### src/rtl/mult_datapath_pkg.sv
// mult_datapath_pkg: shared defaults, operand ROM contents and controller state codes
package mult_datapath_pkg;
  localparam int OPW_DEF = 4;
  localparam int DEPTH_DEF = 8;
  typedef enum logic [2:0] {S0, S1, S2, S3, S4, S5} state_e;
  function automatic int unsigned rom_val(input logic [2:0] a);
    return {28'd0, a, 1'b1};
  endfunction
endpackage

### src/rtl/mult_datapath_if.sv
// mult_datapath_if: controller-side strobes and datapath status outputs
interface mult_datapath_if
  import mult_datapath_pkg::*;
#(
  parameter int OPW = OPW_DEF,
  parameter int DEPTH = DEPTH_DEF
);
  localparam int AW = $clog2(DEPTH);
  logic w_rf;
  logic [2:0] adr;
  logic DA;
  logic SA;
  logic SB;
  logic w_ram;
  logic [AW-1:0] rd_adr;
  logic [2*OPW-1:0] product;
  logic [2*OPW-1:0] ram_dout;
  logic [AW-1:0] wr_ptr;
  logic [AW:0] count;
  logic full;
  logic wr_done;
  modport master (output w_rf, adr, DA, SA, SB, w_ram, rd_adr,
                  input product, ram_dout, wr_ptr, count, full, wr_done);
  modport slave (input w_rf, adr, DA, SA, SB, w_ram, rd_adr,
                 output product, ram_dout, wr_ptr, count, full, wr_done);
endinterface

### src/rtl/mult_datapath_rom.sv
// operand_rom: combinational operand table, entry i holds 2*i+1
module operand_rom
  import mult_datapath_pkg::*;
#(
  parameter int OPW = OPW_DEF
) (
  input  logic [2:0]     adr_i,
  output logic [OPW-1:0] data_o
);
  assign data_o = OPW'(rom_val(adr_i));
endmodule

### src/rtl/mult_datapath.sv
// mult_datapath: two-entry register file, multiplier and circular result RAM
module mult_datapath
  import mult_datapath_pkg::*;
#(
  parameter int OPW = OPW_DEF,
  parameter int DEPTH = DEPTH_DEF
) (
  input logic clk,
  input logic reset,
  mult_datapath_if.slave bus
);
  localparam int AW = $clog2(DEPTH);
  localparam logic [AW:0] FULL_CNT = (AW+1)'(DEPTH);
  logic [OPW-1:0] rom_data, op_a, op_b;
  logic [OPW-1:0] r_q [2];
  logic [2*OPW-1:0] mul, product_q, ram_dout_q;
  logic [2*OPW-1:0] ram_q [DEPTH];
  logic [AW-1:0] wr_ptr_q, wr_ptr_d;
  logic [AW:0] count_q, count_d;
  logic w_ram_q, wr_done_q, we;
  operand_rom #(.OPW(OPW)) u_rom (.adr_i(bus.adr), .data_o(rom_data));
  assign op_a = bus.SA ? r_q[1] : r_q[0];
  assign op_b = bus.SB ? r_q[1] : r_q[0];
  assign mul = {{OPW{1'b0}}, op_a} * {{OPW{1'b0}}, op_b};
  assign we = bus.w_ram & ~w_ram_q;
  // write pointer wraps freely; count saturates so a full RAM keeps overwriting the oldest slot
  always_comb begin
    wr_ptr_d = we ? wr_ptr_q + AW'(1) : wr_ptr_q;
    count_d = (we && count_q != FULL_CNT) ? count_q + (AW+1)'(1) : count_q;
  end
  // all state; RAM write uses pre-edge register values so a same-edge w_rf load does not leak in
  always_ff @(posedge clk or negedge reset) begin
    if (!reset) begin
      r_q[0] <= '0;
      r_q[1] <= '0;
      product_q <= '0;
      ram_dout_q <= '0;
      wr_ptr_q <= '0;
      count_q <= '0;
      w_ram_q <= 1'b0;
      wr_done_q <= 1'b0;
      for (int i = 0; i < DEPTH; i++) ram_q[i] <= '0;
    end else begin
      if (bus.w_rf) r_q[bus.DA] <= rom_data;
      product_q <= mul;
      ram_dout_q <= ram_q[bus.rd_adr];
      w_ram_q <= bus.w_ram;
      wr_done_q <= we;
      wr_ptr_q <= wr_ptr_d;
      count_q <= count_d;
      if (we) ram_q[wr_ptr_q] <= mul;
    end
  end
  assign bus.product = product_q;
  assign bus.ram_dout = ram_dout_q;
  assign bus.wr_ptr = wr_ptr_q;
  assign bus.count = count_q;
  assign bus.full = count_q == FULL_CNT;
  assign bus.wr_done = wr_done_q;
endmodule

### src/flat_wrapper.sv
// flat-port wrapper written by rule: the top's interface ports become plain ports
module mult_datapath_flat import mult_datapath_pkg::*;
#(
  parameter int OPW = OPW_DEF,
  parameter int DEPTH = DEPTH_DEF
)
  (clk, reset, bus_w_rf, bus_adr, bus_DA, bus_SA, bus_SB, bus_w_ram, bus_rd_adr, bus_product, bus_ram_dout, bus_wr_ptr, bus_count, bus_full, bus_wr_done);
  mult_datapath_if #(.OPW(OPW), .DEPTH(DEPTH)) bus_i ();
  input logic clk;
  input logic reset;
  input wire logic [$bits(bus_i.w_rf)-1:0] bus_w_rf;
  input wire logic [$bits(bus_i.adr)-1:0] bus_adr;
  input wire logic [$bits(bus_i.DA)-1:0] bus_DA;
  input wire logic [$bits(bus_i.SA)-1:0] bus_SA;
  input wire logic [$bits(bus_i.SB)-1:0] bus_SB;
  input wire logic [$bits(bus_i.w_ram)-1:0] bus_w_ram;
  input wire logic [$bits(bus_i.rd_adr)-1:0] bus_rd_adr;
  output wire logic [$bits(bus_i.product)-1:0] bus_product;
  output wire logic [$bits(bus_i.ram_dout)-1:0] bus_ram_dout;
  output wire logic [$bits(bus_i.wr_ptr)-1:0] bus_wr_ptr;
  output wire logic [$bits(bus_i.count)-1:0] bus_count;
  output wire logic [$bits(bus_i.full)-1:0] bus_full;
  output wire logic [$bits(bus_i.wr_done)-1:0] bus_wr_done;
  assign bus_i.w_rf = bus_w_rf;
  assign bus_i.adr = bus_adr;
  assign bus_i.DA = bus_DA;
  assign bus_i.SA = bus_SA;
  assign bus_i.SB = bus_SB;
  assign bus_i.w_ram = bus_w_ram;
  assign bus_i.rd_adr = bus_rd_adr;
  assign bus_product = bus_i.product;
  assign bus_ram_dout = bus_i.ram_dout;
  assign bus_wr_ptr = bus_i.wr_ptr;
  assign bus_count = bus_i.count;
  assign bus_full = bus_i.full;
  assign bus_wr_done = bus_i.wr_done;
  mult_datapath #(.OPW(OPW), .DEPTH(DEPTH)) u_core (.clk(clk), .reset(reset), .bus(bus_i));
endmodule
### config.mk
export PLATFORM = asap7
export DESIGN_NAME = mult_datapath_flat
export DESIGN_NICKNAME = d
export VERILOG_FILES = /design/src/rtl/mult_datapath_pkg.sv /design/src/rtl/mult_datapath_if.sv /design/src/rtl/mult_datapath_rom.sv /design/src/rtl/mult_datapath.sv /design/src/flat_wrapper.sv
export SDC_FILE = /design/constraint.sdc
export NUM_CORES = 1
export LEC_CHECK = 0
export BUFFER_PORTS_ARGS = -buffer_cell BUFx2_ASAP7_75t_R
export CAP_MARGIN = 20
export CORE_MARGIN = 1.2
export CORE_UTILIZATION = 35
export CORNER = WC
export DETAILED_ROUTE_END_ITERATION = 7
export PLACE_DENSITY = 0.59
export SYNTH_ARGS = -nofsm -noshare
export SYNTH_HDL_FRONTEND = slang
export SYNTH_SLANG_ARGS = --single-unit
### constraint.sdc
# times in ps, capacitances in fF
create_clock -name clk -period 1854 [get_ports clk]
set_input_delay 556.2 -clock clk [delete_from_list [all_inputs] [get_ports clk]]
set_output_delay 556.2 -clock clk [all_outputs]
set_load 0.5 [all_outputs]
### asap7_excerpts/config.mk
# Excerpt of asap7/config.mk
# A value set with ?= is a default, which the design's own settings replace.
export DONT_USE_CELLS          = *x1p*_ASAP7* *xp*_ASAP7*
export DONT_USE_CELLS          += SDF* ICG*
export IO_PLACER_H             ?= M4
export IO_PLACER_V             ?= M5
export MIN_ROUTING_LAYER       ?= M2
export MIN_CLK_ROUTING_LAYER   ?= M4
export MAX_ROUTING_LAYER       ?= M7
### asap7_excerpts/tech.lef
# Excerpt of asap7/lef/asap7_tech_1x_201209.lef
LAYER M1
  TYPE ROUTING ;
  DIRECTION VERTICAL ;
  PITCH 0.036 ;
  WIDTH 0.018 ;
END M1
LAYER M2
  TYPE ROUTING ;
  DIRECTION HORIZONTAL ;
  WIDTH 0.018 ;
  PITCH 0.045 0.036 ;
END M2
LAYER M3
  TYPE ROUTING ;
  DIRECTION VERTICAL ;
  PITCH 0.036 ;
  WIDTH 0.018 ;
END M3
LAYER M4
  TYPE ROUTING ;
  DIRECTION HORIZONTAL ;
  PITCH 0.048 ;
  WIDTH 0.024 ;
END M4
LAYER M5
  TYPE ROUTING ;
  DIRECTION VERTICAL ;
  PITCH 0.048 ;
  WIDTH 0.024 ;
END M5
LAYER M6
  TYPE ROUTING ;
  DIRECTION HORIZONTAL ;
  PITCH 0.064 ;
  WIDTH 0.032 ;
END M6
LAYER M7
  TYPE ROUTING ;
  DIRECTION VERTICAL ;
  PITCH 0.064 ;
  WIDTH 0.032 ;
  TYPE ROUTING ;
  DIRECTION VERTICAL ;
END M7
# Excerpt of asap7/lef/asap7sc7p5t_28_R_1x_220121a.lef
SITE asap7sc7p5t
  CLASS CORE ;
  SIZE 0.054 BY 0.270 ;
END asap7sc7p5t
### asap7_excerpts/setRC.tcl
# Excerpt of asap7/setRC.tcl
# kohm/um and fF/um, for estimates until the routed wires are extracted.
set_layer_rc -layer M2 -resistance 4.62311E-02 -capacitance 1.84542E-01
set_layer_rc -layer M3 -resistance 3.63251E-02 -capacitance 1.53955E-01
set_layer_rc -layer M4 -resistance 2.03083E-02 -capacitance 1.89434E-01
set_layer_rc -layer M5 -resistance 1.93005E-02 -capacitance 1.71593E-01
set_layer_rc -layer M6 -resistance 1.18619E-02 -capacitance 1.76146E-01
set_layer_rc -layer M7 -resistance 1.25311E-02 -capacitance 1.47030E-01
set_wire_rc -signal -resistance 3.23151E-02 -capacitance 1.73323E-01
set_wire_rc -clock -resistance 5.13971E-02 -capacitance 1.44549E-01
### asap7_excerpts/cells.lib
/* Parts of the Liberty data used for synthesis and timing (excerpt, values as in the source).
   Cells: for some kinds of gate, the type with the most total area after synthesis (run 1). It also
   covers part of the worst setup path after synthesis (run 1). Delay tables are given for some arcs
   of that path, cut to the rows and columns near its slews and loads. Where several tables fit an
   arc's edges, the slowest sets its delay; tables that set no delay on this path are left out.
   Units and nominal conditions, the same in each file, are given once. Other cells, attributes and
   tables are omitted. */
/* asap7/lib/NLDM/asap7sc7p5t_AO_RVT_SS_nldm_211120.lib.gz */
library (asap7sc7p5t_AO_RVT_SS_nldm_211120) {
  delay_model : table_lookup;
  capacitive_load_unit (1,ff);
  leakage_power_unit : "1pW";
  time_unit : "1ps";
  voltage_unit : "1V";
  input_threshold_pct_fall : 50;
  input_threshold_pct_rise : 50;
  nom_temperature : 100;
  nom_voltage : 0.63;
  output_threshold_pct_fall : 50;
  output_threshold_pct_rise : 50;
  slew_lower_threshold_pct_fall : 10;
  slew_lower_threshold_pct_rise : 10;
  slew_upper_threshold_pct_fall : 90;
  slew_upper_threshold_pct_rise : 90;
  operating_conditions (PVT_0P63V_100C) {
    process : 1;
    temperature : 100;
    voltage : 0.63;
  }
  lu_table_template (delay_template_7x7_x1) {
    variable_1 : input_net_transition;
    variable_2 : total_output_net_capacitance;
  }
  cell (AO21x1_ASAP7_75t_R) {
    area : 0.08748;
    leakage_power () {
      value : 1595.57;
    }
    pin (Y) {
      direction : output;
      function : "(A1 * A2) + (B)";
    }
    pin (A1) {
      direction : input;
      capacitance : 0.514506;
      rise_capacitance : 0.514506;
      fall_capacitance : 0.50706;
    }
    pin (A2) {
      direction : input;
      capacitance : 0.528252;
      rise_capacitance : 0.528014;
      fall_capacitance : 0.528252;
    }
    pin (B) {
      direction : input;
      capacitance : 0.529141;
      rise_capacitance : 0.525341;
      fall_capacitance : 0.529141;
    }
  }
  cell (AOI21x1_ASAP7_75t_R) {
    area : 0.11664;
    pin (Y) {
      direction : output;
      function : "(!A1 * !B) + (!A2 * !B)";
      timing () {
        related_pin : "B";
        timing_sense : negative_unate;
        timing_type : combinational;
        when : "(A1 * !A2)";
        cell_fall (delay_template_7x7_x1) {
          index_1 ("20, 40");
          index_2 ("2.88, 5.76");
          values ( \
            "22.6154, 33.2502", \
            "30.1635, 41.1507" \
          );
        }
      }
    }
    pin (A1) {
      direction : input;
      capacitance : 1.02945;
      rise_capacitance : 1.02081;
      fall_capacitance : 1.02945;
    }
    pin (A2) {
      direction : input;
      capacitance : 0.885352;
      rise_capacitance : 0.885352;
      fall_capacitance : 0.883103;
    }
    pin (B) {
      direction : input;
      capacitance : 1.06635;
      rise_capacitance : 1.06635;
      fall_capacitance : 1.06424;
    }
  }
}
/* asap7/lib/NLDM/asap7sc7p5t_INVBUF_RVT_SS_nldm_220122.lib.gz */
library (asap7sc7p5t_INVBUF_RVT_SS_nldm_211120) {
  lu_table_template (delay_template_7x7_x1) {
    variable_1 : input_net_transition;
    variable_2 : total_output_net_capacitance;
  }
  cell (BUFx2_ASAP7_75t_R) {
    area : 0.0729;
    pin (Y) {
      direction : output;
      function : "A";
      timing () {
        related_pin : "A";
        timing_sense : positive_unate;
        timing_type : combinational;
        cell_fall (delay_template_7x7_x1) {
          index_1 ("10, 20");
          index_2 ("1.44, 2.88, 5.76");
          values ( \
            "29.3422, 33.9744, 41.8852", \
            "32.9584, 37.607, 45.5072" \
          );
        }
      }
    }
    pin (A) {
      direction : input;
      capacitance : 0.5065;
      rise_capacitance : 0.5065;
      fall_capacitance : 0.506375;
    }
  }
  cell (INVx1_ASAP7_75t_R) {
    area : 0.04374;
    pin (Y) {
      direction : output;
      function : "!A";
      timing () {
        related_pin : "A";
        timing_sense : negative_unate;
        timing_type : combinational;
        cell_rise (delay_template_7x7_x1) {
          index_1 ("80, 160");
          index_2 ("1.44, 2.88");
          values ( \
            "36.0015, 49.924", \
            "47.861, 67.3146" \
          );
        }
      }
    }
    pin (A) {
      direction : input;
      capacitance : 0.578766;
      rise_capacitance : 0.578766;
      fall_capacitance : 0.578112;
    }
  }
}
/* asap7/lib/NLDM/asap7sc7p5t_OA_RVT_SS_nldm_211120.lib.gz */
library (asap7sc7p5t_OA_RVT_SS_nldm_211120) {
  lu_table_template (delay_template_7x7_x1) {
    variable_1 : input_net_transition;
    variable_2 : total_output_net_capacitance;
  }
  cell (OA211x2_ASAP7_75t_R) {
    area : 0.11664;
    leakage_power () {
      value : 2244.72;
    }
    pin (Y) {
      direction : output;
      function : "(A1 * B * C) + (A2 * B * C)";
    }
    pin (A1) {
      direction : input;
      capacitance : 0.452518;
      rise_capacitance : 0.450054;
      fall_capacitance : 0.452518;
    }
    pin (A2) {
      direction : input;
      capacitance : 0.481403;
      rise_capacitance : 0.481403;
      fall_capacitance : 0.480953;
    }
    pin (B) {
      direction : input;
      capacitance : 0.364942;
      rise_capacitance : 0.364942;
      fall_capacitance : 0.359935;
    }
    pin (C) {
      direction : input;
      capacitance : 0.375156;
      rise_capacitance : 0.375156;
      fall_capacitance : 0.368269;
    }
  }
  cell (OA21x2_ASAP7_75t_R) {
    area : 0.10206;
    pin (Y) {
      direction : output;
      function : "(A1 * B) + (A2 * B)";
      timing () {
        related_pin : "A2";
        timing_sense : positive_unate;
        timing_type : combinational;
        cell_fall (delay_template_7x7_x1) {
          index_1 ("20, 40");
          index_2 ("1.44, 2.88, 5.76");
          values ( \
            "40.2472, 45.5464, 54.2292", \
            "46.4492, 51.7218, 60.1648" \
          );
        }
      }
    }
    pin (A1) {
      direction : input;
      capacitance : 0.513005;
      rise_capacitance : 0.508331;
      fall_capacitance : 0.513005;
    }
    pin (A2) {
      direction : input;
      capacitance : 0.542924;
      rise_capacitance : 0.542924;
      fall_capacitance : 0.542145;
    }
    pin (B) {
      direction : input;
      capacitance : 0.531608;
      rise_capacitance : 0.531608;
      fall_capacitance : 0.525547;
    }
  }
}
/* asap7/lib/NLDM/asap7sc7p5t_SEQ_RVT_SS_nldm_220123.lib */
library (asap7sc7p5t_SEQ_RVT_SS_nldm_220123) {
  cell (DFFASRHQNx1_ASAP7_75t_R) {
    area : 0.37908;
    leakage_power () {
      value : 4004.39;
    }
    pin (QN) {
      direction : output;
      function : "IQN";
    }
    pin (CLK) {
      direction : input;
      capacitance : 0.433982;
      rise_capacitance : 0.433982;
      fall_capacitance : 0.433396;
    }
    pin (D) {
      direction : input;
      capacitance : 0.527811;
      rise_capacitance : 0.527811;
      fall_capacitance : 0.521693;
    }
    pin (RESETN) {
      direction : input;
      capacitance : 0.704025;
      rise_capacitance : 0.704025;
      fall_capacitance : 0.701066;
    }
    pin (SETN) {
      direction : input;
      capacitance : 1.02641;
      rise_capacitance : 1.02641;
      fall_capacitance : 1.0259;
    }
    ff (IQN,IQNN) {
      clear : "!SETN";
      clocked_on : "CLK";
      next_state : "!D";
      preset : "!RESETN";
    }
  }
}
/* asap7/lib/NLDM/asap7sc7p5t_SIMPLE_RVT_SS_nldm_211120.lib.gz */
library (asap7sc7p5t_SIMPLE_RVT_SS_nldm_211120) {
  lu_table_template (delay_template_7x7_x1) {
    variable_1 : input_net_transition;
    variable_2 : total_output_net_capacitance;
  }
  cell (AND5x2_ASAP7_75t_R) {
    area : 0.2916;
    pin (Y) {
      direction : output;
      function : "(A * B * C * D * E)";
      timing () {
        related_pin : "A";
        timing_sense : positive_unate;
        timing_type : combinational;
        cell_rise (delay_template_7x7_x1) {
          index_1 ("40, 80");
          index_2 ("5.76, 11.52");
          values ( \
            "70.2745, 90.9256", \
            "79.6771, 100.358" \
          );
        }
      }
    }
    pin (A) {
      direction : input;
      capacitance : 0.930814;
      rise_capacitance : 0.92823;
      fall_capacitance : 0.930814;
    }
    pin (B) {
      direction : input;
      capacitance : 0.885103;
      rise_capacitance : 0.885103;
      fall_capacitance : 0.854227;
    }
    pin (C) {
      direction : input;
      capacitance : 0.912315;
      rise_capacitance : 0.912315;
      fall_capacitance : 0.880803;
    }
    pin (D) {
      direction : input;
      capacitance : 0.881985;
      rise_capacitance : 0.881985;
      fall_capacitance : 0.84316;
    }
    pin (E) {
      direction : input;
      capacitance : 0.86807;
      rise_capacitance : 0.86807;
      fall_capacitance : 0.830195;
    }
  }
  cell (FAx1_ASAP7_75t_R) {
    area : 0.20412;
    pin (CON) {
      direction : output;
      function : "(!A * !B) + (!A * !CI) + (!B * !CI)";
    }
    pin (SN) {
      direction : output;
      function : "(A * B * !CI) + (A * !B * CI) + (!A * B * CI) + (!A * !B * !CI)";
      timing () {
        related_pin : "B";
        timing_sense : positive_unate;
        timing_type : combinational;
        when : "(A * !CI)";
        cell_fall (delay_template_7x7_x1) {
          index_1 ("10, 20");
          index_2 ("0.72, 1.44, 2.88, 5.76");
          values ( \
            "58.9466, 80.9925, 124.597, 211.318", \
            "61.6063, 83.7891, 127.495, 214.28" \
          );
        }
      }
    }
    pin (A) {
      direction : input;
      capacitance : 1.68142;
      rise_capacitance : 1.68142;
      fall_capacitance : 1.67812;
    }
    pin (B) {
      direction : input;
      capacitance : 1.83977;
      rise_capacitance : 1.83875;
      fall_capacitance : 1.83977;
    }
    pin (CI) {
      direction : input;
      capacitance : 1.3961;
      rise_capacitance : 1.3915;
      fall_capacitance : 1.3961;
    }
  }
  cell (NAND2x1_ASAP7_75t_R) {
    area : 0.08748;
    leakage_power () {
      value : 1019.9;
    }
    pin (Y) {
      direction : output;
      function : "(!A) + (!B)";
    }
    pin (A) {
      direction : input;
      capacitance : 0.924899;
      rise_capacitance : 0.924899;
      fall_capacitance : 0.89242;
    }
    pin (B) {
      direction : input;
      capacitance : 0.924444;
      rise_capacitance : 0.924352;
      fall_capacitance : 0.924444;
    }
  }
  cell (OR4x1_ASAP7_75t_R) {
    area : 0.10206;
    pin (Y) {
      direction : output;
      function : "(A) + (B) + (C) + (D)";
      timing () {
        related_pin : "A";
        timing_sense : positive_unate;
        timing_type : combinational;
        cell_fall (delay_template_7x7_x1) {
          index_1 ("5, 10, 20");
          index_2 ("0.72, 1.44");
          values ( \
            "50.1902, 56.5222", \
            "50.6596, 56.9817", \
            "52.3696, 58.6737" \
          );
        }
      }
    }
    pin (A) {
      direction : input;
      capacitance : 0.553988;
      rise_capacitance : 0.553988;
      fall_capacitance : 0.55117;
    }
    pin (B) {
      direction : input;
      capacitance : 0.50988;
      rise_capacitance : 0.503481;
      fall_capacitance : 0.50988;
    }
    pin (C) {
      direction : input;
      capacitance : 0.505853;
      rise_capacitance : 0.497947;
      fall_capacitance : 0.505853;
    }
    pin (D) {
      direction : input;
      capacitance : 0.524946;
      rise_capacitance : 0.515291;
      fall_capacitance : 0.524946;
    }
  }
}
== Use of the excerpt's cells after synthesis (run 1) ==
{| class="wikitable"
|+ Instances and area
! cell !! count !! area (µm²)
|-
| DFFASRHQNx1 || 97 || 36.771
|-
| NAND2x1 || 59 || 5.161
|-
| AO21x1 || 54 || 4.724
|-
| OA211x2 || 35 || 4.082
|-
| OA21x2 || 35 || 3.572
|-
| INVx1 || 72 || 3.149
|-
| BUFx2 || 27 || 1.968
|-
| OR4x1 || 9 || 0.919
|-
| FAx1 || 3 || 0.612
|-
| AND5x2 || 2 || 0.583
|-
| AOI21x1 || 2 || 0.233
|-
| other types (34) || 234 || 27.454
|-
| total || 629 || 89.230
|}

== Worst setup path after synthesis (run 1), arc by arc ==
Ideal clock, no wire load.

* Path kind: input -> register
* Input arrival: 556.2 ps

{| class="wikitable"
|+ Arc by arc
! cell !! pins !! edge in and out !! input slew (ps) !! output load (fF) !! cell delay (ps)
|-
| BUFx4f || A->Y || fall->fall || 0.0 || 6.62 || 30.2
|-
| OA21x2 || A2->Y || fall->fall || 23.7 || 2.74 || 46.2
|-
| OA211x2 || C->Y || fall->fall || 24.4 || 0.51 || 57.8
|-
| BUFx2 || A->Y || fall->fall || 19.7 || 1.84 || 34.1
|-
| FAx1 || B->SN || fall->fall || 16.9 || 2.50 || 115.0
|-
| INVx1 || A->Y || fall->rise || 89.5 || 2.28 || 45.9
|-
| AND5x2 || A->Y || rise->rise || 55.6 || 2.04 || 60.6
|-
| AOI21x1 || B->Y || rise->fall || 30.4 || 3.72 || 29.7
|-
| AND3x1 || C->Y || fall->fall || 44.9 || 1.12 || 37.5
|-
| BUFx6f || A->Y || fall->fall || 17.1 || 6.77 || 32.1
|-
| OR4x1 || A->Y || fall->fall || 18.7 || 0.37 || 49.1
|-
| OA211x2 || C->Y || fall->fall || 18.8 || 1.12 || 58.5
|-
| BUFx6f || A->Y || fall->fall || 22.9 || 0.52 || 27.0
|}

* Arrival time: 1179.8 ps
* Data required time: 1843.4 ps
* Path slack: 663.6 ps

==> results of run 1 <==
-- final timing paths --
path	endpoint	slack [ps]	depth (start not counted)
min in group asynchronous	u_core.ram_q[40]$_DFFE_PN0P_	481	1
min	u_core.bus.count[0]$_DFFE_PN0P_	95	1
max reg2reg	u_core.ram_q[59]$_DFFE_PN0P_	1005	11
max	u_core.ram_q[59]$_DFFE_PN0P_	641	12
min reg2reg	u_core.bus.count[0]$_DFFE_PN0P_	95	1
max in group asynchronous	u_core.ram_q[34]$_DFFE_PN0P_	1159	2
-- through the flow --
stage	setup WS, ps	total power, mW	instance area (um2)
2_1_floorplan	664	0.186	93.4
3_3_place_gp	557	0.192	94.6
3_5_place_dp	546	0.193	94.6
4_1_cts	658	0.220	96.7
5_1_grt	630	0.228	96.7
6_report	641	0.219	96.7
-- Yosys cell counts, types with 2 or more instances --
master,instances,area share
AO22x2,2,0.0033
AOI211x1,10,0.020
OAI22x1,3,0.0049
AO21x1,54,0.053
OR3x1,21,0.021
BUFx12f,2,0.0059
AND2x2,26,0.025
AND5x1,7,0.0092
DFFASRHQNx1,97,0.41
NAND3x1,2,0.0036
XNOR2x2,14,0.025
NOR2x2,2,0.0033
FAx1,3,0.0069
AO21x2,4,0.0046
OA31x2,3,0.0074
OAI21x1,6,0.0078
AO211x2,2,0.0052
AND3x1,12,0.012
NAND3x2,2,0.0065
BUFx2,27,0.022
BUFx4f,2,0.0026
INVx2,2,0.0013
INVx1,72,0.035
XOR2x2,3,0.0054
BUFx3,3,0.0029
OA21x2,35,0.040
AOI221x1,8,0.018
OA211x2,35,0.046
OR4x1,9,0.010
OR2x2,13,0.013
NAND2x2,2,0.0033
NAND2x1,59,0.058
AND4x1,15,0.017
BUFx6f,14,0.023
NOR2x1,46,0.045
AND5x2,2,0.0065
AOI21x1,2,0.0026
-- sequential cells by signal, summed over array words and instances (netlist names) --
register             flops
u_core.bus.wr_ptr        3
u_core.w_ram_q           1
u_core.bus.ram_dout      8
u_core.bus.wr_done       1
u_core.bus.product       8
u_core.r_q               8
u_core.ram_q            64
u_core.bus.count         4
-- metal layers --
| layer | part of all wire | track usage | routed length, um |
|---|---|---|---|
| M7 | 0 | 0 | 0 |
| M6 | 0 | 0 | 0 |
| M5 | 0.015 | 0.0110 | 26 |
| M4 | 0.074 | 0.0171 | 132 |
| M3 | 0.48 | 0.125 | 856 |
| M2 | 0.43 | 0.161 | 769 |
-- power groups by stage --
| stage | registers [mW] | clock network [mW] | logic (mW) |
|---|---|---|---|
| 6_report | 0.0896 | 0.0277 | 0.102 |
| 5_1_grt | 0.0910 | 0.0297 | 0.108 |
| 4_1_cts | 0.0897 | 0.0282 | 0.102 |
| 3_5_place_dp | 0.0912 | 0 | 0.102 |
| 3_3_place_gp | 0.0913 | 0 | 0.101 |
| 2_1_floorplan | 0.0872 | 0 | 0.0984 |
-- worst max-delay path, delay by kind of cell --
| kind | cells | cell delay [ps] |
|---|---|---|
| AND/OR/NAND/NOR | 3 | 151 |
| XOR/XNOR | 2 | 95 |
| AO/OA/AOI/OAI | 2 | 74 |
| buffers and inverters | 3 | 175 |
| adder cells (fa/ha/maj) | 2 | 231 |
-- final cells by class --
cell class	instances	area, um2
well taps	116	3.38
fillers	1249	152
multi-input cells	408	44.0
clock buffers	9	0.919
flip-flops and latches	97	36.8
repair buffers	40	2.96
clock inverters	7	1.15
tie cells	97	4.24
inverters	74	3.27
-- logic make-up (layout without fill, tap and decap cells) --
group,count (synthesis),count (layout),share of synthesized area
AO/OA/AOI/OAI,167,167,0.217
XOR/XNOR,18,18,0.0325
adder cells (fa/ha/maj),3,3,0.00686
buffers and inverters,123,130,0.0943
flip-flops,97,97,0.412
other,1,97,0.000490
AND/OR/NAND/NOR,220,220,0.236
==> report_table.html, run 1 <==
<table>
<tr><th>Metric</th><th>Value</th></tr>
<tr><th colspan="2">Status</th></tr>
<tr><td>Outcome</td><td>finished, final reports clean</td></tr>
<tr><th colspan="2">CTS</th></tr>
<tr><td>CTS hold repair buffers</td><td>0</td></tr>
<tr><td>Count of clock tree sinks</td><td>97</td></tr>
<tr><td>Post-CTS Setup Inserts</td><td>0</td></tr>
<tr><td>Root Buffer Master</td><td>BUFx4</td></tr>
<tr><td>Buffers from clock root to sink, at most</td><td>2</td></tr>
<tr><td>CTS buffer count</td><td>9</td></tr>
<tr><td>CTS tree</td><td>built</td></tr>
<tr><td>Latest clock arrival within the worst-skew pair</td><td>99 ps</td></tr>
<tr><td>Gates resized, CTS repair</td><td>0</td></tr>
<tr><td>Reg clk slew, reported paths</td><td>45 ps</td></tr>
<tr><td>Number of H-tree levels</td><td>3</td></tr>
<tr><th colspan="2">Placement</th></tr>
<tr><td>Number of I/O port buffers</td><td>37</td></tr>
<tr><td>Global placer's final weighted congestion</td><td>0.547</td></tr>
<tr><td>Dpl hpwl</td><td>1.23 mm</td></tr>
<tr><td>Number of placed cells counting well taps</td><td>about 830</td></tr>
<tr><th colspan="2">STA</th></tr>
<tr><td>Final-layout setup total negative slack</td><td>0 ps</td></tr>
<tr><td>Worst setup skew after layout</td><td>6.09 ps</td></tr>
<tr><td>Slew Limit Fails</td><td>0</td></tr>
<tr><td>Final period util</td><td>0.654</td></tr>
<tr><td>Headroom to the max-slew limit</td><td>0.190</td></tr>
<tr><td>Max Freq</td><td>between 800 and 900 MHz</td></tr>
<tr><td>Actual slew at the worst max-slew pin</td><td>roughly 260 ps</td></tr>
<tr><td>Unrepaired setup endpoints after global routing</td><td>no</td></tr>
<tr><td>Crit path time final</td><td>1213 ps</td></tr>
<tr><td>Hold WS</td><td>95.0 ps</td></tr>
<tr><td>Fin. Hold Viols</td><td>0</td></tr>
<tr><td>Final setup vio count</td><td>0</td></tr>
<tr><th colspan="2">Final layout</th></tr>
<tr><td>Count of nets after finishing</td><td>743</td></tr>
<tr><td>Non-filler cells in the finished layout</td><td>848</td></tr>
<tr><td>Commonest non-fill, non-tap cells in the layout</td><td>DFFASRHQNx1, TIEHIx1, INVx1</td></tr>
<tr><td>Syn-to-layout area delta</td><td>8.37%</td></tr>
<tr><td>Fraction of layout instances using a drive strength above 1</td><td>0.283</td></tr>
<tr><td>Total inserted antenna cells</td><td>0</td></tr>
<tr><td>Fraction of the core area covered by cells at the end of the flow</td><td>0.389</td></tr>
<tr><th colspan="2">Yosys</th></tr>
<tr><td>Ys Warns</td><td>1</td></tr>
<tr><td>Sequential cell area fraction in the yosys report</td><td>0.412</td></tr>
<tr><td>Summed instance area of the synthesized netlist</td><td>between 80 and 90 um2</td></tr>
<tr><td>Post-synthesis cell count</td><td>~630</td></tr>
<tr><td>Post-synth top flop</td><td>DFFASRHQNx1</td></tr>
<tr><td>Flip-flop and latch count after synthesis</td><td>97</td></tr>
<tr><td>Synth unique cells</td><td>45</td></tr>
<tr><td>Avg Cell Area, Syn</td><td>0.142 um2</td></tr>
<tr><td>Ys async rst share</td><td>1.00</td></tr>
<tr><th colspan="2">Drt</th></tr>
<tr><td>Drt via density</td><td>~6.9</td></tr>
<tr><td>DR pass1 iterations</td><td>4</td></tr>
<tr><td>Average routed wire per standard cell</td><td>2.10 um</td></tr>
<tr><td>Routed WL</td><td>approximately 1.8 mm</td></tr>
<tr><td>Antenna Violating Nets Remaining</td><td>0</td></tr>
<tr><td>Via count</td><td>5886</td></tr>
<tr><td>DRC violation count after routing</td><td>0</td></tr>
<tr><td>Violation count after the first detailed-routing iteration</td><td>107</td></tr>
<tr><th colspan="2">Run</th></tr>
<tr><td>Max-capacitance violation count</td><td>0</td></tr>
<tr><th colspan="2">Setup path</th></tr>
<tr><td>Max stage delay cell, worst path</td><td>FAx1</td></tr>
<tr><td>Required time worst endpoint</td><td>1929 ps</td></tr>
<tr><td>Critical path start-end classification</td><td>in2reg</td></tr>
<tr><td>Startpoint of the worst-slack reg-to-reg timing path</td><td>u_core.r_q[0]$_DFFE_PN0P_</td></tr>
<tr><td>Series of cell instances along the critical path</td><td>BUFx2, AND2x2, AOI21x1, AND2x2, XNOR2x2, XNOR2x2, FAx1, INVx1, FAx1, INVx1, OR2x2, OA21x2</td></tr>
<tr><td>Kind of start point of the critical path</td><td>input port</td></tr>
<tr><td>Crit. Startpoint</td><td>bus_SB</td></tr>
<tr><td>Crit path max fanout</td><td>15</td></tr>
<tr><td>Critical Path Sink Type</td><td>register</td></tr>
<tr><td>Signal arrival time at the worst endpoint</td><td>1288 ps</td></tr>
<tr><td>Biggest cell delay along the critical path</td><td>158 ps</td></tr>
<tr><th colspan="2">Pwr</th></tr>
<tr><td>Seq pwr share</td><td>0.409</td></tr>
<tr><td>Combinational share of power</td><td>0.464</td></tr>
<tr><td>Leakage</td><td>802 nW</td></tr>
<tr><td>Clock network power share</td><td>0.127</td></tr>
<tr><td>Cell Int Power</td><td>0.134 mW</td></tr>
<tr><td>Pwr/cell area</td><td>2260 mW/mm2</td></tr>
<tr><td>P_sw</td><td>~0.084 mW</td></tr>
<tr><td>Switching Share</td><td>0.383</td></tr>
<tr><td>Worst vdd ir</td><td>0.752 mV</td></tr>
<tr><th colspan="2">Floorplan</th></tr>
<tr><td>Initial Util</td><td>0.359</td></tr>
<tr><td>Die outline height</td><td>18.4 um</td></tr>
<tr><td>DIE WIDTH</td><td>18.4 um</td></tr>
<tr><td>Core region area</td><td>249 um2</td></tr>
<tr><td>Top-Level Pins</td><td>38</td></tr>
<tr><td>Row cnt</td><td>58</td></tr>
<tr><td>DIE AREA</td><td>roughly 340 um2</td></tr>
<tr><th colspan="2">Global route</th></tr>
<tr><td>Largest net degree at the start of global routing</td><td>64</td></tr>
<tr><td>First-pass GRT wire length</td><td>2.81 mm</td></tr>
<tr><td>Grt ovf</td><td>0</td></tr>
<tr><td>Number of global-route vias before repair</td><td>5286</td></tr>
<tr><td>GR Util All Layers</td><td>0.0644</td></tr>
<tr><th colspan="2">Min path</th></tr>
<tr><td>Min-Delay Path Class</td><td>reg2reg</td></tr>
<tr><td>Min-delay src</td><td>u_core.bus.count[0]$_DFFE_PN0P_</td></tr>
</table>
Power figures use the tool's default switching activity.
==> run 2, diff against run 1 <==
==> constraint.sdc (replaced) <==
# times in ps, capacitances in fF
create_clock -name clk -period 1150 [get_ports clk]
set_input_delay 345 -clock clk [delete_from_list [all_inputs] [get_ports clk]]
set_output_delay 345 -clock clk [all_outputs]
set_load 0.5 [all_outputs]
==> run 2 against run 1 <==
Hold slack got worse by 2.1 ps. Worst setup slack worse by 420 ps. Global-route usage about the same. Die area stayed put. Power rose by 62%. Critical path type unchanged. Highest routed layer unchanged.
==> report_table.html, run 2 (synthesis gave the netlist of run 1 again) <==
<table>
<tr><th>Metric</th><th>Value</th></tr>
<tr><th colspan="2">Global route</th></tr>
<tr><td>Largest net degree at the start of global routing</td><td>53 (was 64)</td></tr>
<tr><td>Number of global-route vias before repair</td><td>5144 (was 5286)</td></tr>
<tr><td>First-pass GRT wire length</td><td>2.78 mm (was 2.81 mm)</td></tr>
<tr><td>GR Util All Layers</td><td>0.0642 (was 0.0644)</td></tr>
<tr><td>Grt ovf</td><td>0 (unchanged)</td></tr>
<tr><th colspan="2">Final layout</th></tr>
<tr><td>Fill cell count</td><td>1272 (was 1249)</td></tr>
<tr><td>Syn-to-layout area delta</td><td>8.84% (was 8.37%)</td></tr>
<tr><td>Fraction of the core area covered by cells at the end of the flow</td><td>0.391 (was 0.389)</td></tr>
<tr><td>Commonest non-fill, non-tap cells in the layout</td><td>DFFASRHQNx1, TIEHIx1, INVx1 (unchanged)</td></tr>
<tr><td>Count of nets after finishing</td><td>745 (was 743)</td></tr>
<tr><td>Non-filler cells in the finished layout</td><td>850 (was 848)</td></tr>
<tr><td>Largest register FFs</td><td>64 (unchanged)</td></tr>
<tr><td>Total inserted antenna cells</td><td>0 (unchanged)</td></tr>
<tr><td>Register with the most flip-flops</td><td>u_core.ram_q (unchanged)</td></tr>
<tr><td>Fraction of layout instances using a drive strength above 1</td><td>0.285 (was 0.283)</td></tr>
<tr><th colspan="2">CTS</th></tr>
<tr><td>Root Buffer Master</td><td>BUFx4 (unchanged)</td></tr>
<tr><td>Gates resized, CTS repair</td><td>0 (unchanged)</td></tr>
<tr><td>Number of H-tree levels</td><td>3 (unchanged)</td></tr>
<tr><td>Buffers from clock root to sink, at most</td><td>2 (unchanged)</td></tr>
<tr><td>Latest clock arrival within the worst-skew pair</td><td>101 ps (was 99 ps)</td></tr>
<tr><td>CTS tree</td><td>built (unchanged)</td></tr>
<tr><td>Reg clk slew, reported paths</td><td>50 ps (was 45 ps)</td></tr>
<tr><td>CTS buffer count</td><td>9 (unchanged)</td></tr>
<tr><td>Post-CTS Setup Inserts</td><td>0 (unchanged)</td></tr>
<tr><td>CTS hold repair buffers</td><td>0 (unchanged)</td></tr>
<tr><td>Count of clock tree sinks</td><td>97 (unchanged)</td></tr>
<tr><th colspan="2">Run</th></tr>
<tr><td>Max-capacitance violation count</td><td>0 (unchanged)</td></tr>
<tr><th colspan="2">Pwr</th></tr>
<tr><td>Worst vdd ir</td><td>1.00 mV (was 0.752 mV)</td></tr>
<tr><td>Pwr/cell area</td><td>3660 mW/mm2 (was 2260 mW/mm2)</td></tr>
<tr><td>Leakage</td><td>806 nW (was 802 nW)</td></tr>
<tr><th colspan="2">Setup path</th></tr>
<tr><td>Crit path max fanout</td><td>15 (unchanged)</td></tr>
<tr><td>Signal arrival time at the worst endpoint</td><td>1006 ps (was 1288 ps)</td></tr>
<tr><td>Required time worst endpoint</td><td>1222 ps (was 1929 ps)</td></tr>
<tr><td>Critical Path Sink Type</td><td>register (unchanged)</td></tr>
<tr><td>Kind of start point of the critical path</td><td>input port (unchanged)</td></tr>
<tr><td>Critical path start-end classification</td><td>in2reg (unchanged)</td></tr>
<tr><th colspan="2">Drt</th></tr>
<tr><td>DRC violation count after routing</td><td>0 (unchanged)</td></tr>
<tr><td>Top layer in use</td><td>M5 (unchanged)</td></tr>
<tr><td>Routed WL</td><td>1.78 mm (was 1.79 mm)</td></tr>
<tr><td>Drt via density</td><td>6.87 (was 6.94)</td></tr>
<tr><td>DR pass1 iterations</td><td>3 (was 4)</td></tr>
<tr><td>Routed length on M2</td><td>738 um (was 769 um)</td></tr>
<tr><td>Violation count after the first detailed-routing iteration</td><td>139 (was 107)</td></tr>
<tr><td>Average routed wire per standard cell</td><td>2.10 um (about the same)</td></tr>
<tr><td>Via count</td><td>5842 (was 5886)</td></tr>
<tr><td>Detail Route M3 WL</td><td>901 um (was 856 um)</td></tr>
<tr><td>Antenna Violating Nets Remaining</td><td>0 (unchanged)</td></tr>
<tr><td>M4 wirelength from detailed routing</td><td>121 um (was 132 um)</td></tr>
<tr><th colspan="2">Placement</th></tr>
<tr><td>Number of placed cells counting well taps</td><td>834 (was 832)</td></tr>
<tr><td>Number of I/O port buffers</td><td>37 (unchanged)</td></tr>
<tr><td>Global placer's final weighted congestion</td><td>0.546 (was 0.547)</td></tr>
<tr><td>Pre-CTS worst setup slack</td><td>108 ps (was 546 ps)</td></tr>
<tr><td>Dpl hpwl</td><td>1.23 mm (about the same)</td></tr>
<tr><th colspan="2">STA</th></tr>
<tr><td>Unrepaired setup endpoints after global routing</td><td>no (unchanged)</td></tr>
<tr><td>Actual slew at the worst max-slew pin</td><td>246 ps (was 259 ps)</td></tr>
<tr><td>Final-layout setup total negative slack</td><td>0 ps (unchanged)</td></tr>
<tr><td>Fin. Hold Viols</td><td>0 (unchanged)</td></tr>
<tr><td>Max Freq</td><td>1070 MHz</td></tr>
<tr><td>Final period util</td><td>0.812</td></tr>
<tr><td>Hold WS</td><td>92.9 ps (was 95.0 ps)</td></tr>
<tr><td>Final setup vio count</td><td>0 (unchanged)</td></tr>
<tr><td>Slew Limit Fails</td><td>0 (unchanged)</td></tr>
<tr><td>Worst setup skew after layout</td><td>8.50 ps (was 6.09 ps)</td></tr>
<tr><td>Post-layout worst setup margin</td><td>216 ps (was 641 ps)</td></tr>
<tr><td>Headroom to the max-slew limit</td><td>0.230 (was 0.190)</td></tr>
<tr><td>Crit path time final</td><td>between 900 and 1000 ps</td></tr>
<tr><th colspan="2">Floorplan</th></tr>
<tr><td>Initial Util</td><td>0.359 (unchanged)</td></tr>
<tr><td>Top-Level Pins</td><td>38 (unchanged)</td></tr>
<tr><td>DIE WIDTH</td><td>18.4 um (unchanged)</td></tr>
<tr><td>Die outline height</td><td>18.4 um (unchanged)</td></tr>
<tr><td>DIE AREA</td><td>337 um2 (unchanged)</td></tr>
<tr><td>Row cnt</td><td>58 (unchanged)</td></tr>
<tr><td>Core region area</td><td>249 um2 (unchanged)</td></tr>
<tr><th colspan="2">Min path</th></tr>
<tr><td>Min-Delay Path Class</td><td>reg2reg (unchanged)</td></tr>
<tr><th colspan="2">Status</th></tr>
<tr><td>Outcome</td><td>finished, final reports clean (unchanged)</td></tr>
</table>
run 2: changes by cell type in the layout (fill, tap and decap cells not counted), sizes merged:
cell | before | now
BUF | 49 | 51
CKINVDC | 2 | 3
INV | 79 | 78
run 2: power by group:
part	total [mW]	switching, mW	internal, mW
logic	0.165	0.0831	0.0810
clock network	0.0465	0.0313	0.0151
registers	0.144	0.0223	0.122
run 2: metrics by stage:
step	area, um2	power, mW
after floorplan	93.4	0.299
after global placement	94.8	0.310
after detailed placement	94.8	0.311
after CTS	97.1	0.357
after global routing	97.1	0.371
final	97.1	0.355
run 2: path summary, 6_finish.rpt:
kind	startpoint	to	slack (ps)	depth (start not counted)
min	u_core.bus.count[0]$_DFFE_PN0P_	u_core.bus.count[0]$_DFFE_PN0P_	93	1
max reg2reg	u_core.r_q[0]$_DFFE_PN0P_	u_core.ram_q[59]$_DFFE_PN0P_	365	11
max in group asynchronous	reset	u_core.ram_q[38]$_DFFE_PN0P_	671	2
max	bus_SB	u_core.ram_q[59]$_DFFE_PN0P_	216	12
min in group asynchronous	reset	u_core.bus.ram_dout[0]$_DFF_PN0_	268	1
min reg2reg	u_core.bus.count[0]$_DFFE_PN0P_	u_core.bus.count[0]$_DFFE_PN0P_	93	1
run 2: area by class of cell:
class | instances | area, um2 | share of cell area
Clock buffer | 9 | 0.919 | 0.00946
Clock inverter | 7 | 1.43 | 0.0147
Inverter | 74 | 3.27 | 0.0336
Multi-Input combinational cell | 408 | 44.0 | 0.453
Sequential cell | 97 | 36.8 | 0.379
Tap cell | 116 | 3.38 | 0.0348
Tie cell | 97 | 4.24 | 0.0437
Timing Repair Buffer | 42 | 3.11 | 0.0320
run 2: metal layers:
layer / track usage / vias to the layer above
M7: 0 / -
M6: 0 / 0
M5: 0.00979 / 0
M4: 0.0186 / 26
M3: 0.130 / 234
M2: 0.154 / 3368
M1: - / 2214
run 2: worst max-delay path: stages:
cell     delay, ps
BUFx2           54
AND2x2          50
AOI21x1         42
AND2x2          45
XNOR2x2         53
XNOR2x2         43
FAx1            72
INVx1           35
FAx1           114
INVx1           70
OR2x2           50
OA21x2          31
==> run 3, diff against run 2 <==
--- a/config.mk
+++ b/config.mk
@@ -5,6 +5,7 @@
 export SDC_FILE = /design/constraint.sdc
 export NUM_CORES = 1
 export LEC_CHECK = 0
+export ABC_AREA = 1
 export BUFFER_PORTS_ARGS = -buffer_cell BUFx2_ASAP7_75t_R
 export CAP_MARGIN = 20
 export CORE_MARGIN = 1.2
==> constraint.sdc (replaced) <==
# times in ps, capacitances in fF
create_clock -name clk -period 965 [get_ports clk]
set_input_delay 289.5 -clock clk [delete_from_list [all_inputs] [get_ports clk]]
set_output_delay 289.5 -clock clk [all_outputs]
set_load 0.5 [all_outputs]
==> run 3 against run 2 <==
First-iteration DRC count fell by 29%. Hold slack better by 5.5 ps. Critical path type unchanged. Worst setup slack worse by 110 ps.
==> report_table.html, run 3 <==
<table>
<tr><th>Metric</th><th>Value</th></tr>
<tr><th colspan="2">Status</th></tr>
<tr><td>Outcome</td><td>finished, final reports clean (unchanged)</td></tr>
<tr><th colspan="2">Yosys</th></tr>
<tr><td>Synth unique cells</td><td>26 (was 45)</td></tr>
<tr><td>Most repeated cell in the gate-level netlist after synthesis</td><td>AO21x1 (was DFFASRHQNx1)</td></tr>
<tr><td>Flip-flop and latch count after synthesis</td><td>97 (unchanged)</td></tr>
<tr><td>Summed instance area of the synthesized netlist</td><td>79.6 um2 (was 89.2 um2)</td></tr>
<tr><td>Biggest area contributors in the synthesized netlist</td><td>DFFASRHQNx1, AO21x1, NOR2x1, NAND2x1, AOI21x1 (was DFFASRHQNx1, NAND2x1, AO21x1, OA211x2, NOR2x1)</td></tr>
<tr><td>Top-area cell type share of the netlist area</td><td>0.462 (was 0.412)</td></tr>
<tr><td>Sequential cell area fraction in the yosys report</td><td>0.462 (was 0.412)</td></tr>
<tr><td>Commonest cells in the netlist</td><td>AO21x1, DFFASRHQNx1, NOR2x1 (was DFFASRHQNx1, INVx1, NAND2x1)</td></tr>
<tr><td>Leading area contributor after synthesis</td><td>DFFASRHQNx1 (unchanged)</td></tr>
<tr><td>Ys async rst share</td><td>1.00 (unchanged)</td></tr>
<tr><td>Avg Cell Area, Syn</td><td>0.138 um2 (was 0.142 um2)</td></tr>
<tr><td>Post-synth top flop</td><td>DFFASRHQNx1 (unchanged)</td></tr>
<tr><td>Post-synthesis cell count</td><td>576 (was 629)</td></tr>
<tr><td>Ys Warns</td><td>1 (unchanged)</td></tr>
<tr><th colspan="2">Drt</th></tr>
<tr><td>Violation count after the first detailed-routing iteration</td><td>98 (was 139)</td></tr>
<tr><td>DR pass1 iterations</td><td>3 (unchanged)</td></tr>
<tr><td>DRC violation count after routing</td><td>0 (unchanged)</td></tr>
<tr><td>Routed WL</td><td>1.51 mm (was 1.78 mm)</td></tr>
<tr><td>Drt via density</td><td>6.29 (was 6.87)</td></tr>
<tr><td>Via count</td><td>5160 (was 5842)</td></tr>
<tr><td>Antenna Violating Nets Remaining</td><td>0 (unchanged)</td></tr>
<tr><td>Average routed wire per standard cell</td><td>1.84 um (was 2.10 um)</td></tr>
<tr><th colspan="2">Setup path</th></tr>
<tr><td>Worst R2R Setup Slack</td><td>232 ps (was 365 ps)</td></tr>
<tr><td>Required time worst endpoint</td><td>1024 ps (was 1222 ps)</td></tr>
<tr><td>Critical Path Sink Type</td><td>register (unchanged)</td></tr>
<tr><td>Crit path max fanout</td><td>9 (was 15)</td></tr>
<tr><td>R2r endpoint</td><td>u_core.ram_q[29]$_DFFE_PN0P_ (was u_core.ram_q[59]$_DFFE_PN0P_)</td></tr>
<tr><td>Capturing instance or port of the critical path</td><td>u_core.ram_q[29]$_DFFE_PN0P_ (was u_core.ram_q[59]$_DFFE_PN0P_)</td></tr>
<tr><td>Worst Reg-to-Reg Cells</td><td>13 (was 11)</td></tr>
<tr><td>Kind of start point of the critical path</td><td>input port (unchanged)</td></tr>
<tr><td>Startpoint of the worst-slack reg-to-reg timing path</td><td>u_core.r_q[6]$_DFFE_PN0P_ (was u_core.r_q[0]$_DFFE_PN0P_)</td></tr>
<tr><td>Signal arrival time at the worst endpoint</td><td>917 ps (was 1006 ps)</td></tr>
<tr><td>Crit. Startpoint</td><td>bus_SA (was bus_SB)</td></tr>
<tr><td>Critical path start-end classification</td><td>in2reg (unchanged)</td></tr>
<tr><th colspan="2">Final layout</th></tr>
<tr><td>Syn-to-layout area delta</td><td>13.3% (was 8.84%)</td></tr>
<tr><td>Count of nets after finishing</td><td>723 (was 745)</td></tr>
<tr><td>Register with the most flip-flops</td><td>u_core.ram_q (unchanged)</td></tr>
<tr><td>Total inserted antenna cells</td><td>0 (unchanged)</td></tr>
<tr><td>Largest register FFs</td><td>64 (unchanged)</td></tr>
<tr><td>Fill cell count</td><td>1150 (was 1272)</td></tr>
<tr><td>Commonest non-fill, non-tap cells in the layout</td><td>AO21x1, DFFASRHQNx1, TIEHIx1 (was DFFASRHQNx1, TIEHIx1, INVx1)</td></tr>
<tr><td>Non-filler cells in the finished layout</td><td>821 (was 850)</td></tr>
<tr><td>Fraction of layout instances using a drive strength above 1</td><td>0.190 (was 0.285)</td></tr>
<tr><td>Multi-input gate area</td><td>37.1 um2 (was 44.0 um2)</td></tr>
<tr><td>FF/Latch Area</td><td>36.8 um2 (unchanged)</td></tr>
<tr><td>Most common library cell in the layout ignoring fill and taps</td><td>AO21x1</td></tr>
<tr><th colspan="2">Floorplan</th></tr>
<tr><td>Top-Level Pins</td><td>38 (unchanged)</td></tr>
<tr><td>DIE WIDTH</td><td>17.5 um (was 18.4 um)</td></tr>
<tr><td>Die outline height</td><td>17.5 um (was 18.4 um)</td></tr>
<tr><td>DIE AREA</td><td>306 um2 (was 337 um2)</td></tr>
<tr><td>Row cnt</td><td>55 (was 58)</td></tr>
<tr><td>Core region area</td><td>223 um2 (was 249 um2)</td></tr>
<tr><td>Initial Util</td><td>0.357 (was 0.359)</td></tr>
<tr><th colspan="2">Placement</th></tr>
<tr><td>Number of I/O port buffers</td><td>37 (unchanged)</td></tr>
<tr><td>Pre-CTS worst setup slack</td><td>2.96 ps (was 108 ps)</td></tr>
<tr><td>Global placer's final weighted congestion</td><td>0.519 (was 0.546)</td></tr>
<tr><td>Number of placed cells counting well taps</td><td>806 (was 834)</td></tr>
<tr><td>Dpl hpwl</td><td>1.06 mm (was 1.23 mm)</td></tr>
<tr><th colspan="2">Pwr</th></tr>
<tr><td>Clock network power share</td><td>0.137 (was 0.131)</td></tr>
<tr><td>Worst vdd ir</td><td>1.03 mV (was 1.00 mV)</td></tr>
<tr><td>P_sw</td><td>0.138 mW (was 0.137 mW)</td></tr>
<tr><td>Switching Share</td><td>0.356 (was 0.384)</td></tr>
<tr><td>Combinational share of power</td><td>0.408 (was 0.463)</td></tr>
<tr><td>Seq pwr share</td><td>0.454 (was 0.406)</td></tr>
<tr><td>Cell Int Power</td><td>0.248 mW (was 0.218 mW)</td></tr>
<tr><td>Leakage</td><td>731 nW (was 806 nW)</td></tr>
<tr><td>Pwr/cell area</td><td>4290 mW/mm2 (was 3660 mW/mm2)</td></tr>
<tr><th colspan="2">STA</th></tr>
<tr><td>Final period util</td><td>0.889</td></tr>
<tr><td>Actual slew at the worst max-slew pin</td><td>265 ps (was 246 ps)</td></tr>
<tr><td>Worst setup skew after layout</td><td>8.58 ps (was 8.50 ps)</td></tr>
<tr><td>Headroom to the max-slew limit</td><td>0.173 (was 0.230)</td></tr>
<tr><td>Unrepaired setup endpoints after global routing</td><td>no (unchanged)</td></tr>
<tr><td>Max Freq</td><td>1170 MHz</td></tr>
<tr><td>Post-layout worst setup margin</td><td>107 ps (was 216 ps)</td></tr>
<tr><td>Fin. Hold Viols</td><td>0 (unchanged)</td></tr>
<tr><td>Final setup vio count</td><td>0 (unchanged)</td></tr>
<tr><td>Crit path time final</td><td>~860 ps</td></tr>
<tr><td>Final-layout setup total negative slack</td><td>0 ps (unchanged)</td></tr>
<tr><td>Slew Limit Fails</td><td>0 (unchanged)</td></tr>
<tr><th colspan="2">CTS</th></tr>
<tr><td>CTS hold repair buffers</td><td>0 (unchanged)</td></tr>
<tr><td>Root Buffer Master</td><td>BUFx4 (unchanged)</td></tr>
<tr><td>Count of clock tree sinks</td><td>97 (unchanged)</td></tr>
<tr><td>Reg clk slew, reported paths</td><td>42 ps (was 50 ps)</td></tr>
<tr><td>Number of H-tree levels</td><td>3 (unchanged)</td></tr>
<tr><td>Buffers from clock root to sink, at most</td><td>2 (unchanged)</td></tr>
<tr><td>Latest clock arrival within the worst-skew pair</td><td>98 ps (was 101 ps)</td></tr>
<tr><td>Gates resized, CTS repair</td><td>0 (unchanged)</td></tr>
<tr><td>CTS tree</td><td>built (unchanged)</td></tr>
<tr><td>CTS buffer count</td><td>9 (unchanged)</td></tr>
<tr><td>Post-CTS Setup Inserts</td><td>0 (unchanged)</td></tr>
<tr><th colspan="2">Global route</th></tr>
<tr><td>Grt ovf</td><td>0 (unchanged)</td></tr>
<tr><td>Largest net degree at the start of global routing</td><td>57 (was 53)</td></tr>
<tr><td>Number of global-route vias before repair</td><td>4937 (was 5144)</td></tr>
<tr><td>GR Util All Layers</td><td>0.0624 (was 0.0642)</td></tr>
<tr><td>First-pass GRT wire length</td><td>2.46 mm (was 2.78 mm)</td></tr>
<tr><th colspan="2">Min path</th></tr>
<tr><td>Min-Delay Path Class</td><td>reg2reg (unchanged)</td></tr>
<tr><th colspan="2">Run</th></tr>
<tr><td>Max-capacitance violation count</td><td>0 (unchanged)</td></tr>
</table>
==> run 3: cell count changes after synthesis, moves of 20 or more <==
cell / change
AO21x1: +49
OA21x2: -21
AOI21x1: +34
OA211x2: -35
NOR2x1: +29
OR3x1: -20
==> run 3: final cells by class <==
class / instances / share of cell area
Multi-Input combinational cell: 374 / 0.411
Inverter: 78 / 0.0393
Clock inverter: 3 / 0.00323
Tie cell: 97 / 0.0470
Tap cell: 110 / 0.0355
Clock buffer: 12 / 0.0152
Sequential cell: 97 / 0.407
Timing Repair Buffer: 50 / 0.0412
==> run 3: worst min path at each step <==
stage / from / endpoint / depth (start not counted)
floorplan: u_core.r_q[4]$_DFFE_PN0P_ / u_core.r_q[4]$_DFFE_PN0P_ / 1
global placement: u_core.r_q[4]$_DFFE_PN0P_ / u_core.r_q[4]$_DFFE_PN0P_ / 1
detailed placement: u_core.r_q[4]$_DFFE_PN0P_ / u_core.r_q[4]$_DFFE_PN0P_ / 1
CTS: u_core.r_q[4]$_DFFE_PN0P_ / u_core.r_q[4]$_DFFE_PN0P_ / 1
global route: u_core.r_q[4]$_DFFE_PN0P_ / u_core.r_q[4]$_DFFE_PN0P_ / 1
finish: u_core.r_q[4]$_DFFE_PN0P_ / u_core.r_q[4]$_DFFE_PN0P_ / 1
==> run 3: critical path: stages <==
cell     delay (ps)
BUFx2            45
INVx3            30
NAND2x1          19
NAND2x1          39
NOR2x1           38
FAx1            152
INVx1            68
NAND2x2          26
AOI21x1          35
NOR2x2           32
NAND2x1          30
INVx1            19
OAI21x1          27
NAND2x2          40
AOI21x1          24
==> run 3: power by group through the flow <==
| stage | sequential (mW) | clock (mW) | combinational (mW) |
|---|---|---|---|
| 2_1_floorplan | 0.175 | 0 | 0.134 |
| 4_1_cts | 0.176 | 0.0542 | 0.159 |
| 6_report | 0.176 | 0.0532 | 0.158 |
| 5_1_grt | 0.178 | 0.0566 | 0.169 |
| 3_5_place_dp | 0.179 | 0 | 0.159 |
| 3_3_place_gp | 0.178 | 0 | 0.157 |
==> run 3: metal layers <==
| metal | up-vias | share of wire | wire length, um | track usage |
|---|---|---|---|---|
| M5 | 0 | 0.015 | 23 | 0.0125 |
| M1 | 1981 | - | - | - |
| M4 | 36 | 0.064 | 96 | 0.0154 |
| M3 | 202 | 0.52 | 786 | 0.131 |
| M7 | - | 0 | 0 | 0 |
| M6 | 0 | 0 | 0 | 0 |
| M2 | 2941 | 0.40 | 602 | 0.144 |
==> run 3: logic make-up (layout without fill, tap and decap cells) <==
| family | count (synthesis) | count (layout) | share of synthesized area |
|---|---|---|---|
| compound gates | 172 | 172 | 0.212 |
| xor+xnor | 13 | 13 | 0.0262 |
| fa+ha+maj | 5 | 5 | 0.0110 |
| buf+inv | 104 | 143 | 0.0716 |
| flops | 97 | 97 | 0.462 |
| other cells | 1 | 97 | 0.000549 |
| simple gates | 184 | 184 | 0.217 |
==> run 3: metrics by stage <==
stage	hold slack, ps	instance area [um2]	util	total power [mW]
2_1_floorplan	86.7	83.8	-	0.309
3_3_place_gp	98.2	88.6	0.397	0.335
3_5_place_dp	97.3	88.6	0.397	0.337
4_1_cts	97.9	90.3	0.405	0.390
5_1_grt	102	90.3	0.405	0.404
6_report	98.4	90.3	0.405	0.387
